`config.mk`:
```
export PLATFORM = ihp-sg13g2
export DESIGN_NAME = axil_cmd_master
export DESIGN_NICKNAME = d
export VERILOG_FILES = /design/src/rtl/axil_cmd_master.sv
export SDC_FILE = /design/constraint.sdc
export NUM_CORES = 1
export LEC_CHECK = 0
export ABC_AREA = 1
export CORE_MARGIN = 22
export CORE_UTILIZATION = 56
export DETAILED_ROUTE_END_ITERATION = 7
export DONT_BUFFER_PORTS = 1
export GPL_TIMING_DRIVEN = 0
export PLACE_DENSITY = 0.81
export SYNTH_ARGS = -nofsm -noshare
export SYNTH_HDL_FRONTEND = slang
export SYNTH_SLANG_ARGS = --single-unit
```
`constraint.sdc`:
```
create_clock -name m_axi_aclk -period 3.57 [get_ports m_axi_aclk]
set_clock_uncertainty 0.1 [all_clocks]
set_input_delay 0.357 -clock m_axi_aclk [delete_from_list [all_inputs] [get_ports m_axi_aclk]]
set_output_delay 0.357 -clock m_axi_aclk [all_outputs]
set_load 0.02 [all_outputs]
```
`src/rtl/axil_cmd_master.sv`:
```
// AXI4-Lite command master: takes one decoded read/write command from the JTAG
// command decoder, runs a single AXI4-Lite transaction and returns the result.
// Optional build macro AXIL_CMD_MASTER_TIMEOUT_EN adds a per-phase watchdog
// that aborts a stalled transaction with rsp_resp=2'b10 and rsp_timeout=1.
module axil_cmd_master #(
  parameter int unsigned AXI_ADDR_WIDTH = 32,
  parameter int unsigned AXI_DATA_WIDTH = 32,
  parameter int unsigned TIMEOUT_CYCLES = 1024
) (
  input  logic                          m_axi_aclk,
  input  logic                          m_axi_areset,
  // command channel
  input  logic                          cmd_valid,
  output logic                          cmd_ready,
  input  logic                          cmd_write,
  input  logic [AXI_ADDR_WIDTH-1:0]     cmd_addr,
  input  logic [AXI_DATA_WIDTH-1:0]     cmd_wdata,
  input  logic [AXI_DATA_WIDTH/8-1:0]   cmd_wstrb,
  // response channel
  output logic                          rsp_valid,
  input  logic                          rsp_ready,
  output logic [AXI_DATA_WIDTH-1:0]     rsp_rdata,
  output logic [1:0]                    rsp_resp,
  output logic                          rsp_timeout,
  // AXI4-Lite write address
  output logic [AXI_ADDR_WIDTH-1:0]     m_axi_awaddr,
  output logic [2:0]                    m_axi_awprot,
  output logic                          m_axi_awvalid,
  input  logic                          m_axi_awready,
  // AXI4-Lite write data
  output logic [AXI_DATA_WIDTH-1:0]     m_axi_wdata,
  output logic [AXI_DATA_WIDTH/8-1:0]   m_axi_wstrb,
  output logic                          m_axi_wvalid,
  input  logic                          m_axi_wready,
  // AXI4-Lite write response
  input  logic [1:0]                    m_axi_bresp,
  input  logic                          m_axi_bvalid,
  output logic                          m_axi_bready,
  // AXI4-Lite read address
  output logic [AXI_ADDR_WIDTH-1:0]     m_axi_araddr,
  output logic [2:0]                    m_axi_arprot,
  output logic                          m_axi_arvalid,
  input  logic                          m_axi_arready,
  // AXI4-Lite read data
  input  logic [AXI_DATA_WIDTH-1:0]     m_axi_rdata,
  input  logic [1:0]                    m_axi_rresp,
  input  logic                          m_axi_rvalid,
  output logic                          m_axi_rready
);

  localparam int unsigned SW = AXI_DATA_WIDTH / 8;

  // Elaboration guard: the watchdog needs at least two cycles per phase.
  if (TIMEOUT_CYCLES < 2) begin : g_tmo_range
    $error("axil_cmd_master: TIMEOUT_CYCLES must be >= 2");
  end

  typedef enum logic [2:0] {
    ST_IDLE,
    ST_WR_REQ,
    ST_WR_RESP,
    ST_RD_REQ,
    ST_RD_DATA,
    ST_RSP
  } state_e;

  state_e                      state_q, state_d;
  logic                        cmd_ready_q, cmd_ready_d;
  logic [AXI_ADDR_WIDTH-1:0]   addr_q, addr_d;
  logic [AXI_DATA_WIDTH-1:0]   wdata_q, wdata_d;
  logic [SW-1:0]               wstrb_q, wstrb_d;
  logic                        awvalid_q, awvalid_d;
  logic                        wvalid_q, wvalid_d;
  logic                        bready_q, bready_d;
  logic                        arvalid_q, arvalid_d;
  logic                        rready_q, rready_d;
  logic                        rsp_valid_q, rsp_valid_d;
  logic [AXI_DATA_WIDTH-1:0]   rsp_rdata_q, rsp_rdata_d;
  logic [1:0]                  rsp_resp_q, rsp_resp_d;
  logic                        tmo_fire;

  // Next-state and registered-output logic for the single-transaction FSM.
  always_comb begin
    state_d     = state_q;
    cmd_ready_d = cmd_ready_q;
    addr_d      = addr_q;
    wdata_d     = wdata_q;
    wstrb_d     = wstrb_q;
    awvalid_d   = awvalid_q;
    wvalid_d    = wvalid_q;
    bready_d    = bready_q;
    arvalid_d   = arvalid_q;
    rready_d    = rready_q;
    rsp_valid_d = rsp_valid_q;
    rsp_rdata_d = rsp_rdata_q;
    rsp_resp_d  = rsp_resp_q;

    unique case (state_q)
      ST_IDLE: begin
        if (cmd_valid && cmd_ready_q) begin
          addr_d      = cmd_addr;
          wdata_d     = cmd_wdata;
          wstrb_d     = cmd_wstrb;
          cmd_ready_d = 1'b0;
          if (cmd_write) begin
            awvalid_d = 1'b1;
            wvalid_d  = 1'b1;
            state_d   = ST_WR_REQ;
          end else begin
            arvalid_d = 1'b1;
            state_d   = ST_RD_REQ;
          end
        end
      end

      ST_WR_REQ: begin
        // AW and W retire independently; each valid falls after its own handshake.
        if (m_axi_awready) awvalid_d = 1'b0;
        if (m_axi_wready)  wvalid_d  = 1'b0;
        if (!awvalid_d && !wvalid_d) begin
          bready_d = 1'b1;
          state_d  = ST_WR_RESP;
        end
      end

      ST_WR_RESP: begin
        if (m_axi_bvalid) begin
          bready_d    = 1'b0;
          rsp_valid_d = 1'b1;
          rsp_rdata_d = '0;
          rsp_resp_d  = m_axi_bresp;
          state_d     = ST_RSP;
        end
      end

      ST_RD_REQ: begin
        if (m_axi_arready) begin
          arvalid_d = 1'b0;
          rready_d  = 1'b1;
          state_d   = ST_RD_DATA;
        end
      end

      ST_RD_DATA: begin
        if (m_axi_rvalid) begin
          rready_d    = 1'b0;
          rsp_valid_d = 1'b1;
          rsp_rdata_d = m_axi_rdata;
          rsp_resp_d  = m_axi_rresp;
          state_d     = ST_RSP;
        end
      end

      ST_RSP: begin
        if (rsp_ready) begin
          rsp_valid_d = 1'b0;
          cmd_ready_d = 1'b1;
          state_d     = ST_IDLE;
        end
      end

      default: begin
        state_d = ST_IDLE;
      end
    endcase

    // Watchdog abort wins over the wait states; it only fires when no handshake is in flight.
    if (tmo_fire) begin
      awvalid_d   = 1'b0;
      wvalid_d    = 1'b0;
      bready_d    = 1'b0;
      arvalid_d   = 1'b0;
      rready_d    = 1'b0;
      rsp_valid_d = 1'b1;
      rsp_rdata_d = '0;
      rsp_resp_d  = 2'b10;
      state_d     = ST_RSP;
    end
  end

  // State and output registers with synchronous active-high reset.
  always_ff @(posedge m_axi_aclk) begin
    if (m_axi_areset) begin
      state_q     <= ST_IDLE;
      cmd_ready_q <= 1'b1;
      addr_q      <= '0;
      wdata_q     <= '0;
      wstrb_q     <= '0;
      awvalid_q   <= 1'b0;
      wvalid_q    <= 1'b0;
      bready_q    <= 1'b0;
      arvalid_q   <= 1'b0;
      rready_q    <= 1'b0;
      rsp_valid_q <= 1'b0;
      rsp_rdata_q <= '0;
      rsp_resp_q  <= '0;
    end else begin
      state_q     <= state_d;
      cmd_ready_q <= cmd_ready_d;
      addr_q      <= addr_d;
      wdata_q     <= wdata_d;
      wstrb_q     <= wstrb_d;
      awvalid_q   <= awvalid_d;
      wvalid_q    <= wvalid_d;
      bready_q    <= bready_d;
      arvalid_q   <= arvalid_d;
      rready_q    <= rready_d;
      rsp_valid_q <= rsp_valid_d;
      rsp_rdata_q <= rsp_rdata_d;
      rsp_resp_q  <= rsp_resp_d;
    end
  end

`ifdef AXIL_CMD_MASTER_TIMEOUT_EN
  localparam int unsigned TW = (TIMEOUT_CYCLES > 2) ? $clog2(TIMEOUT_CYCLES) : 1;

  logic [TW-1:0] wait_q, wait_d;
  logic          rsp_timeout_q, rsp_timeout_d;
  logic          busy, progress;

  // Per-phase wait counter: cleared outside the wait states and on every handshake.
  always_comb begin
    busy     = (state_q == ST_WR_REQ) || (state_q == ST_WR_RESP) ||
               (state_q == ST_RD_REQ) || (state_q == ST_RD_DATA);
    progress = (awvalid_q && m_axi_awready) || (wvalid_q && m_axi_wready) ||
               (bready_q  && m_axi_bvalid)  || (arvalid_q && m_axi_arready) ||
               (rready_q  && m_axi_rvalid);
    tmo_fire = busy && !progress && (wait_q == TW'(TIMEOUT_CYCLES - 1));
    wait_d   = (!busy || progress || tmo_fire) ? '0 : wait_q + 1'b1;
    rsp_timeout_d = rsp_timeout_q;
    if (tmo_fire) begin
      rsp_timeout_d = 1'b1;
    end else if (cmd_valid && cmd_ready_q) begin
      rsp_timeout_d = 1'b0;
    end
  end

  // Watchdog registers.
  always_ff @(posedge m_axi_aclk) begin
    if (m_axi_areset) begin
      wait_q        <= '0;
      rsp_timeout_q <= 1'b0;
    end else begin
      wait_q        <= wait_d;
      rsp_timeout_q <= rsp_timeout_d;
    end
  end

  assign rsp_timeout = rsp_timeout_q;
`else
  assign tmo_fire    = 1'b0;
  assign rsp_timeout = 1'b0;
`endif

  assign cmd_ready     = cmd_ready_q;
  assign rsp_valid     = rsp_valid_q;
  assign rsp_rdata     = rsp_rdata_q;
  assign rsp_resp      = rsp_resp_q;
  assign m_axi_awaddr  = addr_q;
  assign m_axi_awprot  = 3'b000;
  assign m_axi_awvalid = awvalid_q;
  assign m_axi_wdata   = wdata_q;
  assign m_axi_wstrb   = wstrb_q;
  assign m_axi_wvalid  = wvalid_q;
  assign m_axi_bready  = bready_q;
  assign m_axi_araddr  = addr_q;
  assign m_axi_arprot  = 3'b000;
  assign m_axi_arvalid = arvalid_q;
  assign m_axi_rready  = rready_q;

endmodule
```
`ihp-sg13g2_excerpts/config.mk`:
```
# Excerpt of ihp-sg13g2/config.mk
# A value set with ?= is a default, which the design's own settings replace.
export DONT_USE_CELLS += \
sg13g2_lgcp_1 \
sg13g2_sighold \
sg13g2_slgcp_1 \
sg13g2_dfrbp_2
export CORE_MARGIN ?= 17.5
export PLACE_DENSITY ?= 0.65
export MIN_ROUTING_LAYER    ?= Metal2
export MAX_ROUTING_LAYER    ?= Metal5
```
`ihp-sg13g2_excerpts/tech.lef`:
```
# Excerpt of ihp-sg13g2/lef/sg13g2_tech.lef
LAYER Metal2
  TYPE ROUTING ;
  DIRECTION VERTICAL ;
  PITCH 0.48 ;
  WIDTH 0.20 ;
END Metal2
LAYER Metal3
  TYPE ROUTING ;
  DIRECTION HORIZONTAL ;
  PITCH 0.42 ;
  WIDTH 0.20 ;
END Metal3
LAYER Metal4
  TYPE ROUTING ;
  DIRECTION VERTICAL ;
  PITCH 0.48 ;
  WIDTH 0.20 ;
END Metal4
LAYER Metal5
  TYPE ROUTING ;
  DIRECTION HORIZONTAL ;
  PITCH 0.42 ;
  WIDTH 0.20 ;
END Metal5
# Excerpt of ihp-sg13g2/lef/sg13g2_stdcell.lef
SITE CoreSite
  CLASS CORE ;
  SIZE 0.48 BY 3.78 ;
END CoreSite
```
`ihp-sg13g2_excerpts/setRC.tcl`:
```
# Excerpt of ihp-sg13g2/setRC.tcl
# Resistance in kohm and capacitance in pF, per um of wire. Final timing uses extracted values instead.
set_layer_rc -layer Metal2 -resistance 2.53519E-03 -capacitance 1.69121E-04
set_layer_rc -layer Metal3 -resistance 1.54329E-03 -capacitance 1.82832E-04
set_layer_rc -layer Metal4 -resistance 6.31424E-04 -capacitance 1.66454E-04
set_layer_rc -layer Metal5 -resistance 6.84051E-04 -capacitance 8.57431E-05
set_wire_rc -signal -resistance 2.07259E-03 -capacitance 1.73072E-04
set_wire_rc -clock -resistance 2.48603E-03 -capacitance 1.44812E-04
```
`ihp-sg13g2_excerpts/cells.lib`:
```
/* An excerpt, not the whole library; the values are those that the flow read. It holds, for a
   selection of cell families, the type with the most total area after synthesis of the first run.
   It also covers part of the worst setup path after layout of the first run. Some of that path's
   arcs have their delay table, with only the index points near the path's slews and loads. The
   other tables are samples, cut to their first index points. Other cells, attributes and tables are
   omitted. */
/* ihp-sg13g2/lib/sg13g2_stdcell_typ_1p20V_25C.lib */
library (sg13g2_stdcell_typ_1p20V_25C) {
  delay_model : table_lookup;
  capacitive_load_unit (1,pf);
  leakage_power_unit : "1pW";
  time_unit : "1ns";
  voltage_unit : "1V";
  nom_temperature : 25;
  nom_voltage : 1.2;
  operating_conditions (sg13g2_stdcell_typ_1p20V_25C) {
    process : 1;
    temperature : 25;
    voltage : 1.2;
  }
  power_lut_template (POWER_7x7ds1) {
    variable_1 : input_transition_time;
    variable_2 : total_output_net_capacitance;
  }
  lu_table_template (TIMING_DELAY_7x7ds1) {
    variable_1 : input_net_transition;
    variable_2 : total_output_net_capacitance;
  }
  power_lut_template (passive_POWER_7x1ds1) {
    variable_1 : input_transition_time;
  }
  cell (sg13g2_a21oi_1) {
    area : 9.072;
    cell_leakage_power : 114.477;
    pin (Y) {
      direction : "output";
      function : "!((A1*A2)+B1)";
      internal_power () {
        related_pin : "B1";
        rise_power (POWER_7x7ds1) {
          index_1 ("0.0186, 0.0966, 0.174");
          index_2 ("0.001, 0.0234");
          values ( \
            "0.00220478, 0.00264468", \
            "0.00214634, 0.00240001", \
            "0.00229774, 0.00232475" \
          );
        }
      }
    }
    pin (A1) {
      direction : "input";
      capacitance : 0.00301392;
      rise_capacitance : 0.00298592;
      fall_capacitance : 0.00304192;
    }
    pin (A2) {
      direction : "input";
      capacitance : 0.00304949;
      rise_capacitance : 0.00309582;
      fall_capacitance : 0.00300316;
    }
    pin (B1) {
      direction : "input";
      capacitance : 0.00287829;
      rise_capacitance : 0.0029488;
      fall_capacitance : 0.00280779;
    }
  }
  cell (sg13g2_a21oi_2) {
    area : 14.5152;
    pin (Y) {
      direction : "output";
      function : "!((A1*A2)+B1)";
      timing () {
        related_pin : "A1";
        timing_sense : negative_unate;
        timing_type : combinational;
        cell_rise (TIMING_DELAY_7x7ds1) {
          index_1 ("0.0186, 0.0966");
          index_2 ("0.001, 0.0468");
          values ( \
            "0.0426892, 0.17852", \
            "0.0672979, 0.210893" \
          );
        }
      }
    }
    pin (A1) {
      direction : "input";
      capacitance : 0.00581304;
      rise_capacitance : 0.00575811;
      fall_capacitance : 0.00586796;
    }
    pin (A2) {
      direction : "input";
      capacitance : 0.00608028;
      rise_capacitance : 0.00617136;
      fall_capacitance : 0.0059892;
    }
    pin (B1) {
      direction : "input";
      capacitance : 0.00564011;
      rise_capacitance : 0.00578165;
      fall_capacitance : 0.00549856;
    }
  }
  cell (sg13g2_buf_8) {
    area : 23.5872;
    pin (X) {
      direction : "output";
      function : "A";
      timing () {
        related_pin : "A";
        timing_sense : positive_unate;
        timing_type : combinational;
        cell_fall (TIMING_DELAY_7x7ds1) {
          index_1 ("0.0186, 0.0966");
          index_2 ("0.001, 0.1872");
          values ( \
            "0.0630408, 0.128584", \
            "0.100198, 0.166951" \
          );
        }
      }
    }
    pin (A) {
      direction : "input";
      capacitance : 0.00856578;
      rise_capacitance : 0.00870885;
      fall_capacitance : 0.00842272;
    }
  }
  cell (sg13g2_dfrbpq_1) {
    area : 48.9888;
    cell_leakage_power : 510.516;
    pin (Q) {
      direction : "output";
      function : "IQ";
      timing () {
        related_pin : "CLK";
        timing_sense : non_unate;
        timing_type : rising_edge;
        cell_fall (TIMING_DELAY_7x7ds1) {
          index_1 ("0.0186, 0.0966, 0.174");
          index_2 ("0.001, 0.0234, 0.039");
          values ( \
            "0.154285, 0.209118, 0.243731", \
            "0.191894, 0.246853, 0.281603", \
            "0.217177, 0.272107, 0.306819" \
          );
        }
      }
    }
    pin (CLK) {
      direction : "input";
      capacitance : 0.00276968;
      rise_capacitance : 0.00296935;
      fall_capacitance : 0.00253673;
      internal_power () {
        rise_power (passive_POWER_7x1ds1) {
          index_1 ("0.0186, 0.0966, 0.174");
          values ( \
            "0.0110468, 0.0106605, 0.0106869" \
          );
        }
      }
    }
    pin (D) {
      direction : "input";
      capacitance : 0.00141962;
      rise_capacitance : 0.00140953;
      fall_capacitance : 0.00142972;
    }
    pin (RESET_B) {
      direction : "input";
      capacitance : 0.00508666;
      rise_capacitance : 0.00509659;
      fall_capacitance : 0.00507838;
    }
    ff (IQ,IQN) {
      clear : "RESET_B'";
      clocked_on : "CLK";
      next_state : "D";
    }
  }
  cell (sg13g2_inv_1) {
    area : 5.4432;
    cell_leakage_power : 63.0032;
    pin (Y) {
      direction : "output";
      function : "!(A)";
    }
    pin (A) {
      direction : "input";
      capacitance : 0.00286745;
      rise_capacitance : 0.0029192;
      fall_capacitance : 0.00281571;
    }
  }
  cell (sg13g2_nor3_2) {
    area : 16.3296;
    pin (Y) {
      direction : "output";
      function : "!(A+B+C)";
      timing () {
        related_pin : "A";
        timing_sense : negative_unate;
        timing_type : combinational;
        cell_rise (TIMING_DELAY_7x7ds1) {
          index_1 ("0.0966, 0.174");
          index_2 ("0.001, 0.0468");
          values ( \
            "0.0948904, 0.301871", \
            "0.109775, 0.323608" \
          );
        }
      }
    }
    pin (A) {
      direction : "input";
      capacitance : 0.00575969;
      rise_capacitance : 0.00569391;
      fall_capacitance : 0.00582547;
    }
    pin (B) {
      direction : "input";
      capacitance : 0.0057518;
      rise_capacitance : 0.00575015;
      fall_capacitance : 0.00575344;
    }
    pin (C) {
      direction : "input";
      capacitance : 0.00557185;
      rise_capacitance : 0.00574315;
      fall_capacitance : 0.00540054;
    }
  }
  cell (sg13g2_o21ai_1) {
    area : 9.072;
    cell_leakage_power : 126.64;
    pin (Y) {
      direction : "output";
      function : "!((A1+A2)*B1)";
    }
    pin (A1) {
      direction : "input";
      capacitance : 0.00337155;
      rise_capacitance : 0.00346418;
      fall_capacitance : 0.00327892;
    }
    pin (A2) {
      direction : "input";
      capacitance : 0.0033406;
      rise_capacitance : 0.00352754;
      fall_capacitance : 0.00315366;
    }
    pin (B1) {
      direction : "input";
      capacitance : 0.00320963;
      rise_capacitance : 0.00329962;
      fall_capacitance : 0.00311964;
    }
  }
}
```
**Word level (Yosys, flattened, before mapping)**

Index checks and enable logic that the tools add are counted.

- Eq/ne operators: 13
- Muxes and demuxes: 39
- Reduce and logical (&&, ||, !) cells: 21

Operators with widths:

| operator | count |
|---|---|
| 32-bit two-way mux | 2 |
| 32-bit one-hot mux with 2 select lines | 1 |
| 1-bit two-way mux | 18 |
| 3-bit two-way mux | 6 |
| 3-bit one-hot mux with 6 select lines | 1 |
| 2-bit != test, second input constant | 8 |
| 3-bit AND reduction | 5 |
| 1-bit one-hot mux with 2 select lines | 6 |
| 2-bit nonzero test | 6 |
| 4-bit AND reduction | 2 |
| 3-bit by 2-bit equality test with 1-bit output, second input constant | 2 |
| 3-bit equality test, second input constant | 2 |
| 2-bit two-way mux | 3 |
| 6-bit AND reduction | 1 |
| 2-bit one-hot mux with 2 select lines | 1 |
| 3-bit by 1-bit equality test with 1-bit output, second input constant | 1 |
| 3-bit logical NOT | 1 |
| 1-bit one-hot mux with 3 select lines | 1 |
| 3-bit nonzero test | 1 |
| 1-bit logical AND | 2 |
| 1-bit logical NOT | 2 |
| 2-bit AND reduction | 1 |

- Register bits: 112
- Input port bits: 114
- Output and inout port bits: 148
- Word-level logic and storage cells: 86

**Depth between registers and ports, before layout**

Gate-level depths: netlist of the first run.

- Word-level depth: 6
- Depth in mapped cells: 10
- Gate-level depth less buffers: 9

**Worst setup path before layout of the first run**

No wires, ideal clock.

- Path kind: register to register
- From: register state_q[2]
- To: register rsp_rdata_q[10], in the netlist rsp_rdata[10]
- Data arrival time: 907 ps
- Required time: 3338 ps
- Setup slack: 2431 ps
- Stages on the path, launching flop included: 10
- Buffers on the path: 2
- Cell sequence: dfrbpq_1 > inv_2 > nor3_2 > inv_2 > nand2_2 > nand3_1 > buf_8 > buf_16 > nand2_2 > a21oi_2

- Longest elaborated chain between the ends: 3
- Elaborated cells between the ends (all ways): 7
- Those cells by class: eq/ne: 4; mux: 1; reduce/logical: 2

Ends and longest elaborated chain:

| what | RTL line | source |
|---|---|---|
| start: declaration | 67 | `state_e state_q, state_d;` |
| start signal: assignment | 198 | `state_q <= state_d;` |
| 3-bit equality test or 3-bit by 2-bit equality test with 1-bit output (tied branches) | 98 | `unique case (state_q)` |
| 2-bit != test (no line) or 2-bit nonzero test (tied branches) | -- |  |
| 3-bit AND reduction (no line) | -- |  |
| end signal: assignment | 209 | `rsp_rdata_q <= rsp_rdata_d;` |
| end: declaration | 78 | `logic [AXI_DATA_WIDTH-1:0] rsp_rdata_q, rsp_rdata_d;` |

Several ways; a longest one is shown, not always the timed one.
A chain may end at the register's enable or synchronous reset.

**Worst setup path after layout of the first run**

- From: register state_q[0]
- To: register rsp_rdata_q[17], in the netlist rsp_rdata[17]

Same word-level chain as after synthesis.

**Cells and area after synthesis of the first run, for the excerpt's cell types**

Cells by type:

| cell | count | total area (um^2) |
|---|---|---|
| dfrbpq_1 | 112 | 5486.7 |
| a21oi_1 | 77 | 698.5 |
| o21ai_1 | 73 | 662.3 |
| inv_1 | 84 | 457.2 |
| a21oi_2 | 30 | 435.5 |
| buf_8 | 6 | 141.5 |
| nor3_2 | 1 | 16.3 |
| types not in the excerpt (15) | 198 | 1745.5 |
| all cells | 581 | 9643.5 |

**Slew, load and delay along the final worst setup path of the first run**

With extracted wires. A load is pins plus wire; the timer also models wire resistance, so a delay can differ from the table's value at that load.

- Path kind: register to register
- Launch clock arrival: 0.3297 ns

Arcs:

| cell | arc | edges | wire delay to the input (ns) | input transition (ns) | fanout | output load (pF) | arc delay (ns) | output arrival (ns) |
|---|---|---|---|---|---|---|---|---|
| dfrbpq_1 | CLK->Q | rise->fall | 0.0000 | 0.0381 | 1 | 0.0109 | 0.1879 | 0.5176 |
| buf_8 | A->X | fall->fall | 0.0002 | 0.0421 | 2 | 0.0087 | 0.0769 | 0.5947 |
| buf_1 | A->X | fall->fall | 0.0001 | 0.0197 | 8 | 0.0402 | 0.1454 | 0.7403 |
| nor3_2 | A->Y | fall->rise | 0.0008 | 0.1292 | 7 | 0.0321 | 0.2432 | 0.9844 |
| nand2_1 | A->Y | rise->fall | 0.0002 | 0.2299 | 2 | 0.0074 | 0.1149 | 1.0995 |
| nand3_1 | B->Y | fall->rise | 0.0001 | 0.0859 | 1 | 0.0108 | 0.0870 | 1.1865 |
| buf_8 | A->X | rise->rise | 0.0001 | 0.0720 | 2 | 0.0071 | 0.0842 | 1.2708 |
| buf_1 | A->X | rise->rise | 0.0001 | 0.0199 | 8 | 0.0866 | 0.2912 | 1.5620 |
| buf_16 | A->X | rise->rise | 0.0016 | 0.3550 | 3 | 0.0183 | 0.1613 | 1.7249 |
| buf_1 | A->X | rise->rise | 0.0002 | 0.0346 | 8 | 0.0605 | 0.2249 | 1.9500 |
| nand2_2 | A->Y | rise->fall | 0.0015 | 0.2505 | 1 | 0.0064 | 0.0877 | 2.0392 |
| a21oi_2 | A1->Y | fall->rise | 0.0000 | 0.0657 | 1 | 0.0051 | 0.0700 | 2.1092 |

- Data arrival time: 2.1093 ns
- Required time: 3.6715 ns
- Setup slack: 1.5622 ns

==> results.toml, run 1 <==
[status]
status = "finished with violations"
violations = "fanout limit"

[worst_setup_path]
worstPathRequired_ns = 3.67
cpMostUsedCell = "buf_1"
path_delay_family = "buffers and inverters"
cp.depth = 11
crit_type = "reg -> reg"
rr_worst_depth = 11
critical-path-max-stage-delay_ns = 0.29
rrSetupSlack_ns = 1.56
setup.worst_path.end_class = "register"
cp_cell_sequence = "buf_8 -> buf_1 -> nor3_2 -> nand2_1 -> nand3_1 -> buf_8 -> buf_1 -> buf_16 -> buf_1 -> nand2_2 -> a21oi_2"
rr_endpoint = "rsp_rdata[17]"
startpoint_type = "register"
crit_buf_inv = 6
worst_ep_arrival_time_ns = 2.11
crit_start = "state_q[0]"
r2r-start = "state_q[0]"
slowest_stage = "buf_1"
critical_path.max_fanout = 8
cp-endpoint = "rsp_rdata[17]"

[sta]
rsz0062_at_grt = "no"
worst_slack_ns = 1.56
maxSlewHeadroom_pct = 85.8
period_minus_slack_ns = 2.01
tns_ns = 0
fin_crit_sh_pct = 56.2
maxSlewViolCount = 0
worstMarginPinSlew_ns = 0.355
drv_fanout = 1
fmax_mhz = 498
finalSetupViolCount = 0
hold_violations = 0

[clock_tree]
numCtsBuffers = 17
cts-resized-gates = 0
clk_pin_slew_ns = 0.04
clock_latency_ns = 0.33
cts_max_level = 4
clock_sinks = 112
cts_tree = "done"
clk_path_buf_depth = 2
cts-root-buf = "buf_4"

[placed_design]
portBuffers = 0
place_congestion = 0.633
post-place-ws_ns = 1.58
dp_hpwl_mm = 19.4

[power_and_ir_drop]
power.total_mw = 3.89
peakVddDrop_uv = 4120
power.leakage_nw = 416
power-per-cell-area_nw_per_um2 = 348

[synth]
yosys.area.top_type_share_pct = 56.9
syn_area_sq_um = 9640
synth_area_leaders = "dfrbpq_1 57%, a21oi_1 7.2%, o21ai_1 6.9%"
yosys.area.top_type = "dfrbpq_1"
synth-seq-cells = 112
synth.avg_cell_area_sq_um = 16.6
synthCells = 581
synthFlopType = "dfrbpq_1"
synth_commonest_cells = "112 x dfrbpq_1, 84 x inv_1, 77 x a21oi_1"
yosys_warnings = 1
synth_most_common_cell = "dfrbpq_1"
synth_seq_area_share_pct = 56.9
yosysUniqueCellTypes = 22

[route]
wl_mm = 22.7
drtAntennaViolNets = 0
post_drt_wl_per_cell_microns = 30.2
via_per_inst = 5.44
dr.pass1.iters = 4
dr.first_iter.drc_count = 255
route.detailed.drc = 0
vias = 4087

[global_routing]
grt-ovfl-total = 0
grt_max_degree = 17
grt_antenna_before_repair = 0
grt_use_total_pct = 9.90
grt_pass1_wl_mm = 33.2
grt_pass1_vias = 4163

[floorplan]
die_y_microns = 175
die-area_sq_um = 30700
initial_core_util_pct = 57.3
die_w_microns = 175
core_sq_um = 16800
tap_cells = 0
row_count = 34
ioPinCount = 262

[layout]
nets = 867
area.growth.synth_to_final_pct = 15.7
drive_gt1_share_pct = 13.7
antennaDiodeCount = 0

[worst_hold_path]
hp-class = "in -> reg"

[flow_run]
cap_violations = 0
## worst reg2reg max path, stage by stage, from the launching register on
cell and delay (ns):
dfrbpq_1 0.19, buf_8 0.08, buf_1 0.15, nor3_2 0.24, nand2_1 0.12, nand3_1 0.09
buf_8 0.08, buf_1 0.29, buf_16 0.16, buf_1 0.23, nand2_2 0.09, a21oi_2 0.07
## power by group
| group | switching (mW) | internal, mW |
|---|---|---|
| logic | 0.512 | 0.330 |
| clock network | 0.289 | 0.338 |
| registers | 0.324 | 2.09 |
| total | 1.12 | 2.76 |
## area by class of cell
cell class	instances	area, sq um
Tie cell	119	864
Timing Repair Buffer	36	270
Clock buffer	17	392
Fill cell	809	5690
Sequential cell	112	5490
Multi-Input combinational cell	306	2900
Inverter	86	472
Buffer	75	773
## registers in the layout, indices dropped and copies added (netlist names)
signal,cells
rsp_valid,1
m_axi_awvalid,1
m_axi_wstrb,4
m_axi_rready,1
rsp_resp,2
m_axi_araddr,32
rsp_rdata,32
m_axi_wdata,32
m_axi_bready,1
m_axi_arvalid,1
m_axi_wvalid,1
cmd_ready,1
state_q,3
## cells in the final DEF (no fill, tap or decap), types with 2 or more instances in the layout
| cell type | instances |
|---|---|
| nand2b_1 | 2 |
| dfrbpq_1 | 112 |
| buf_16 | 3 |
| nand2_2 | 31 |
| buf_8 | 22 |
| a21oi_1 | 77 |
| nor3_1 | 4 |
| inv_2 | 2 |
| nor2_1 | 14 |
| nand3_1 | 10 |
| a21oi_2 | 30 |
| nor2_2 | 4 |
| nor2b_1 | 8 |
| nand2_1 | 51 |
| tiehi | 112 |
| buf_2 | 9 |
| o21ai_1 | 73 |
| buf_1 | 92 |
| tielo | 7 |
| inv_1 | 84 |
## timing repair
action,4_1_cts,5_1_grt
hold buffers,0,1
hold endpoints to repair,0,1
setup endpoints to repair,0,0
setup buffers,0,0
## how the worst min path moves through the flow
| stage | end | slack (ns) | start | depth (start not counted) |
|---|---|---|---|---|
| floorplan | m_axi_wstrb[0] | 0.23 | m_axi_wstrb[0] | 2 |
| global placement | m_axi_wdata[7] | 0.25 | m_axi_wdata[7] | 2 |
| detailed placement | m_axi_wdata[29] | 0.25 | m_axi_wdata[29] | 2 |
| CTS | m_axi_bready | 0.009 | m_axi_bvalid | 1 |
| global route | rsp_rdata[31] | 0.01 | m_axi_rdata[31] | 2 |
| finish | rsp_rdata[24] | 0.04 | m_axi_rdata[24] | 2 |
## kinds of logic after synthesis
family	count (synthesis)	synth area share, %
AO/OA/AOI/OAI	181	18.8
buffers and inverters	161	12.9
flip-flops	112	56.9
other	2	0.151
AND/OR/NAND/NOR	125	11.3
## per-stage QoR
step | area, sq um | cells | hold WS (ns) | util (%)
final | 11200 | 751 | 0.0432 | 66.2
after global routing | 11200 | 751 | 0.0112 | 66.2
after CTS | 11100 | 750 | 0.00894 | 66.1
after detailed placement | 10700 | 733 | 0.251 | 63.8
after global placement | 10500 | 698 | 0.248 | 62.3
after floorplan | 10500 | 698 | 0.225 | -
## routing by layer
metal	routed length, microns	global-route usage [%]	share of wire, %	vias up
Metal5	0	0	0	-
Metal4	542	0.133	2.4	0
Metal3	10200	15.4	45	77
Metal2	12000	25.3	53	1883
Metal1	-	-	-	2127
Note: power is estimated with default switching activity, not from simulation.
==> run 2, diff against run 1 <==
--- a/config.mk
+++ b/config.mk
@@ -5,13 +5,13 @@
 export SDC_FILE = /design/constraint.sdc
 export NUM_CORES = 1
 export LEC_CHECK = 0
-export ABC_AREA = 1
+export ABC_AREA = 0
 export CORE_MARGIN = 22
-export CORE_UTILIZATION = 56
+export CORE_UTILIZATION = 55
 export DETAILED_ROUTE_END_ITERATION = 7
 export DONT_BUFFER_PORTS = 1
 export GPL_TIMING_DRIVEN = 0
-export PLACE_DENSITY = 0.81
+export PLACE_DENSITY = 0.83
 export SYNTH_ARGS = -nofsm -noshare
 export SYNTH_HDL_FRONTEND = slang
 export SYNTH_SLANG_ARGS = --single-unit
==> constraint.sdc (replaced) <==
create_clock -name m_axi_aclk -period 1.8 [get_ports m_axi_aclk]
set_clock_uncertainty 0.1 [all_clocks]
set_input_delay 0.18 -clock m_axi_aclk [delete_from_list [all_inputs] [get_ports m_axi_aclk]]
set_output_delay 0.18 -clock m_axi_aclk [all_outputs]
set_load 0.02 [all_outputs]
==> results.toml, run 2 <==
[sta]
fmax_mhz = 590
worstMarginPinSlew_ns = 0.204
finalSetupViolCount = 0
fin_crit_sh_pct = 94.2
tns_ns = 0
hold_violations = 0
period_minus_slack_ns = 1.70
rsz0062_at_grt = "no"
maxSlewViolCount = 0
drv_fanout = 1
maxSlewHeadroom_pct = 91.9

[clock_tree]
cts_tree = "done"
clk_path_buf_depth = 2
clk_pin_slew_ns = 0.04
clock_latency_ns = 0.33
clock_sinks = 112
numCtsBuffers = 17
cts-root-buf = "buf_4"
cts_max_level = 4

[route]
post_drt_wl_per_cell_microns = 32.8
drtAntennaViolNets = 0
wl_mm = 26.9
via_per_inst = 5.81
vias = 4773
route.detailed.drc = 0
dr.first_iter.drc_count = 300
dr.pass1.iters = 5

[synth]
yosys_warnings = 1
synth_seq_area_share_pct = 58.6
synth_area_leaders = "dfrbpq_1 59%, nand2_1 11%, a21oi_1 7.5%"
synth-seq-cells = 112
synthCells = 539
yosys.area.top_type = "dfrbpq_1"
synthFlopType = "dfrbpq_1"
yosysUniqueCellTypes = 30
synth.avg_cell_area_sq_um = 17.4
synth_most_common_cell = "nand2_1"
synth_commonest_cells = "141 x nand2_1, 112 x dfrbpq_1, 77 x a21oi_1"
syn_area_sq_um = 9360
yosys.area.top_type_share_pct = 58.6

[floorplan]
die_w_microns = 174
tap_cells = 0
row_count = 34
die_y_microns = 174
initial_core_util_pct = 56.0
core_sq_um = 16700
die-area_sq_um = 30400
ioPinCount = 262

[layout]
most-common-layout-cells = "141 x nand2_1, 112 x dfrbpq_1, 112 x tiehi"
final_area_sq_um = 12700
area.growth.synth_to_final_pct = 35.5
utilization_pct = 75.9
nets = 937
final_common_cell = "nand2_1"
antennaDiodeCount = 0
fillers = 650
drive_gt1_share_pct = 5.97

[global_routing]
grt-ovfl-total = 0
grt_antenna_before_repair = 0
grt_use_total_pct = 11.8
grt_max_degree = 17
grt_pass1_vias = 4764
grt_pass1_wl_mm = 39.2

[status]
violations = "fanout limit"
status = "finished with violations"

[worst_setup_path]
rr_worst_depth = 10
worstPathRequired_ns = 1.91
worst_ep_arrival_time_ns = 1.81
startpoint_type = "register"
setup.worst_path.end_class = "register"
crit_type = "reg -> reg"
critical_path.max_fanout = 8

[placed_design]
dp_hpwl_mm = 18.9
place_congestion = 0.639
placed_cell_area_sq_um = 10500
portBuffers = 0

[power_and_ir_drop]
power.leakage_nw = 360
power-per-cell-area_nw_per_um2 = 594
peakVddDrop_uv = 5970

[worst_hold_path]
hp-class = "in -> reg"
hold_path_depth = 4

[flow_run]
cap_violations = 0
run 2: changes by cell type after synthesis, moves of 14 or more:
cell | previous run | this run
a21oi_2 | 30 | 0
a22oi_1 | 0 | 34
buf_8 | 6 | 20
inv_1 | 84 | 3
nand2_1 | 51 | 141
nand2_2 | 31 | 0
nor2_1 | 14 | 42
o21ai_1 | 73 | 6
run 2: repair_timing:
action | CTS | global route
setup buffers | 0 | 0
hold endpoints to repair | 110 | 0
hold buffers | 111 | 0
endpoints found under the setup margin | 0 | 2
gates resized for setup | 0 | 2
run 2: cells by family after synthesis:
| group | synth area share [%] |
|---|---|
| simple gates | 17.9 |
| compound gates | 12.7 |
| flops | 58.6 |
| buf+inv | 10.2 |
| mux | 0.388 |
| other cells | 0.155 |
run 2: power by group:
part	internal [mW]	total [mW]	switching, mW
logic	0.871	1.88	1.01
registers	3.95	4.42	0.472
clock network	0.671	1.23	0.558
run 2: area by class of cell:
cell class / instances / area, sq um / area share (%)
sequential: 112 / 5490 / 43.3
multi-input combinational: 341 / 2900 / 22.8
timing repair buffer: 148 / 2080 / 16.4
buffer: 80 / 931 / 7.34
tie: 119 / 864 / 6.81
clock buffer: 17 / 392 / 3.09
inverter: 4 / 27.2 / 0.215
run 2: final timing paths:
| check | from | endpoint | slack [ns] |
|---|---|---|---|
| setup reg to reg | state_q[0] | m_axi_wvalid | 0.10 |
| setup / recovery | state_q[0] | m_axi_wvalid | 0.10 |
| hold / removal | cmd_valid | state_q[0] | 0.03 |
| hold reg to reg | m_axi_wdata[22] | m_axi_wdata[22] | 0.28 |
run 2: metal layers:
| metal | vias to the layer above | wire (microns) | global-route usage, % |
|---|---|---|---|
| Metal5 | - | 0 | 0 |
| Metal2 | 2268 | 14500 | 31.2 |
| Metal3 | 211 | 11000 | 17.0 |
| Metal4 | 0 | 1380 | 0.743 |
| Metal1 | 2294 | - | - |
run 2: metrics by stage:
step           total power [mW]  setup WS, ns  std cells  hold WS (ns)
4_1_cts                    7.50        0.0658        821        0.0126
5_1_grt                    7.83        0.0296        821        0.0312
3_5_place_dp               6.10         0.212        693         0.190
6_report                   7.53         0.105        821        0.0317
2_1_floorplan              5.60         0.751        656         0.186
3_3_place_gp               5.93         0.637        656         0.188
run 2: worst max-delay path: stages, from the launching register on:
cell	delay, ns
dfrbpq_1	0.18
buf_8	0.09
inv_4	0.03
buf_1	0.16
and3_1	0.17
buf_8	0.11
buf_8	0.08
buf_2	0.12
a22oi_1	0.09
dlygate4sd3_1	0.40
nor2_1	0.05
==> run 3, diff against run 2 <==
--- a/config.mk
+++ b/config.mk
@@ -12,6 +12,7 @@
 export DONT_BUFFER_PORTS = 1
 export GPL_TIMING_DRIVEN = 0
 export PLACE_DENSITY = 0.83
+export RECOVER_POWER = 50
 export SYNTH_ARGS = -nofsm -noshare
 export SYNTH_HDL_FRONTEND = slang
 export SYNTH_SLANG_ARGS = --single-unit
==> constraint.sdc (replaced) <==
create_clock -name m_axi_aclk -period 1.8 [get_ports m_axi_aclk]
set_clock_uncertainty 0.1 [all_clocks]
set_input_delay 0.27 -clock m_axi_aclk [delete_from_list [all_inputs] [get_ports m_axi_aclk]]
set_output_delay 0.27 -clock m_axi_aclk [all_outputs]
set_load 0.02 [all_outputs]
==> results.toml, run 3 (synthesis gave the netlist of run 2 again) <==
[route]
via_per_inst = 5.90
route.detailed.drc = 0
vias = 4775
post_drt_wl_per_cell_microns = 33.1
drtAntennaViolNets = 0
dr.pass1.iters = 5
wl_mm = 26.8
dr.first_iter.drc_count = 217

[global_routing]
grt_antenna_before_repair = 0
grt_max_degree = 17
grt-ovfl-total = 0
grt_use_total_pct = 11.7
grt_pass1_vias = 4701
grt_pass1_wl_mm = 39.1

[placed_design]
dp_hpwl_mm = 18.9
portBuffers = 0
place_congestion = 0.639
placed_cell_area_sq_um = 10500

[power_and_ir_drop]
power.leakage_nw = 369
power-per-cell-area_nw_per_um2 = 600
peakVddDrop_uv = 7750

[clock_tree]
cts_max_level = 4
cts_tree = "done"
cts-root-buf = "buf_4"
numCtsBuffers = 17
postCtsSetupBuffers = 0
clk_path_buf_depth = 2
clock_sinks = 112
clock_latency_ns = 0.33
clk_pin_slew_ns = 0.04

[layout]
final_common_cell = "nand2_1"
final_area_sq_um = 12500
antennaDiodeCount = 0
area.growth.synth_to_final_pct = 33.4
most-common-layout-cells = "141 x nand2_1, 112 x dfrbpq_1, 112 x tiehi"
drive_gt1_share_pct = 5.68
nets = 926

[floorplan]
ioPinCount = 262
row_count = 34
die_w_microns = 174
initial_core_util_pct = 56.0
die_y_microns = 174
tap_cells = 0
die-area_sq_um = 30400
core_sq_um = 16700

[sta]
maxSlewViolCount = 0
period_minus_slack_ns = 1.69
fmax_mhz = 593
hold_violations = 0
drv_fanout = 1
maxSlewHeadroom_pct = 89.5
rsz0062_at_grt = "no"
worstMarginPinSlew_ns = 0.263
tns_ns = 0
fin_crit_sh_pct = 93.6
finalSetupViolCount = 0

[worst_setup_path]
setup.worst_path.end_class = "register"
critical_path.max_fanout = 8
worstPathRequired_ns = 1.89
crit_type = "reg -> reg"
worst_ep_arrival_time_ns = 1.78
startpoint_type = "register"

[status]
status = "finished with violations"
violations = "fanout limit"

[flow_run]
cap_violations = 0

[worst_hold_path]
hp-class = "in -> reg"
## run 3: report_power, final
part	total (mW)	internal [mW]	switching [mW]
clock	1.23	0.671	0.555
sequential	4.42	3.95	0.471
combinational	1.84	0.838	1.00
## run 3: critical path: stages, from the launching register on
cell and delay, ns:
dfrbpq_1 0.19, buf_8 0.09, inv_4 0.03, buf_1 0.15
nand3_1 0.07, buf_4 0.13, buf_8 0.08, buf_1 0.17
buf_4 0.16, buf_1 0.16, nand2_1 0.11, a21oi_1 0.12
## run 3: worst paths after layout
path                     from          endpoint  slack (ns)  cells after the start
setup / recovery   state_q[0]  m_axi_araddr[17]        0.11                     11
setup reg to reg   state_q[0]  m_axi_araddr[17]        0.11                     11
hold / removal      cmd_write     m_axi_arvalid        0.03                      3
hold reg to reg   rsp_resp[1]       rsp_resp[1]        0.28                      2
## run 3: per-layer routing
layer	wire, microns	track usage (%)
Metal2	14700	31.4
Metal3	10800	16.8
Metal5	36	0
Metal4	1200	0.565
## run 3: metrics by stage
| step | hold WS [ns] | cells | setup WS [ns] | power, mW | utilization [%] |
|---|---|---|---|---|---|
| after floorplan | 0.231 | 656 | 0.751 | 5.60 | - |
| after global placement | 0.259 | 656 | 0.578 | 5.93 | 61.0 |
| after detailed placement | 0.264 | 693 | 0.212 | 6.10 | 62.7 |
| after CTS | 0.00111 | 810 | 0.193 | 7.47 | 74.8 |
| after global routing | 0.0253 | 810 | 0.00411 | 7.79 | 74.7 |
| final | 0.0349 | 810 | 0.115 | 7.48 | 74.7 |
## run 3: final cells by class
cell class	instances	area, sq um
Inverter	4	27.2
Timing Repair Buffer	137	1900
Multi-Input combinational cell	341	2900
Buffer	80	914
Fill cell	659	4230
Clock buffer	17	392
Tie cell	119	864
Sequential cell	112	5490
## run 3: what timing repair did
action,CTS,global route
gates resized for setup,0,0
endpoints found under the setup margin,0,0
hold buffers,100,0
endpoints found under the hold margin,101,0
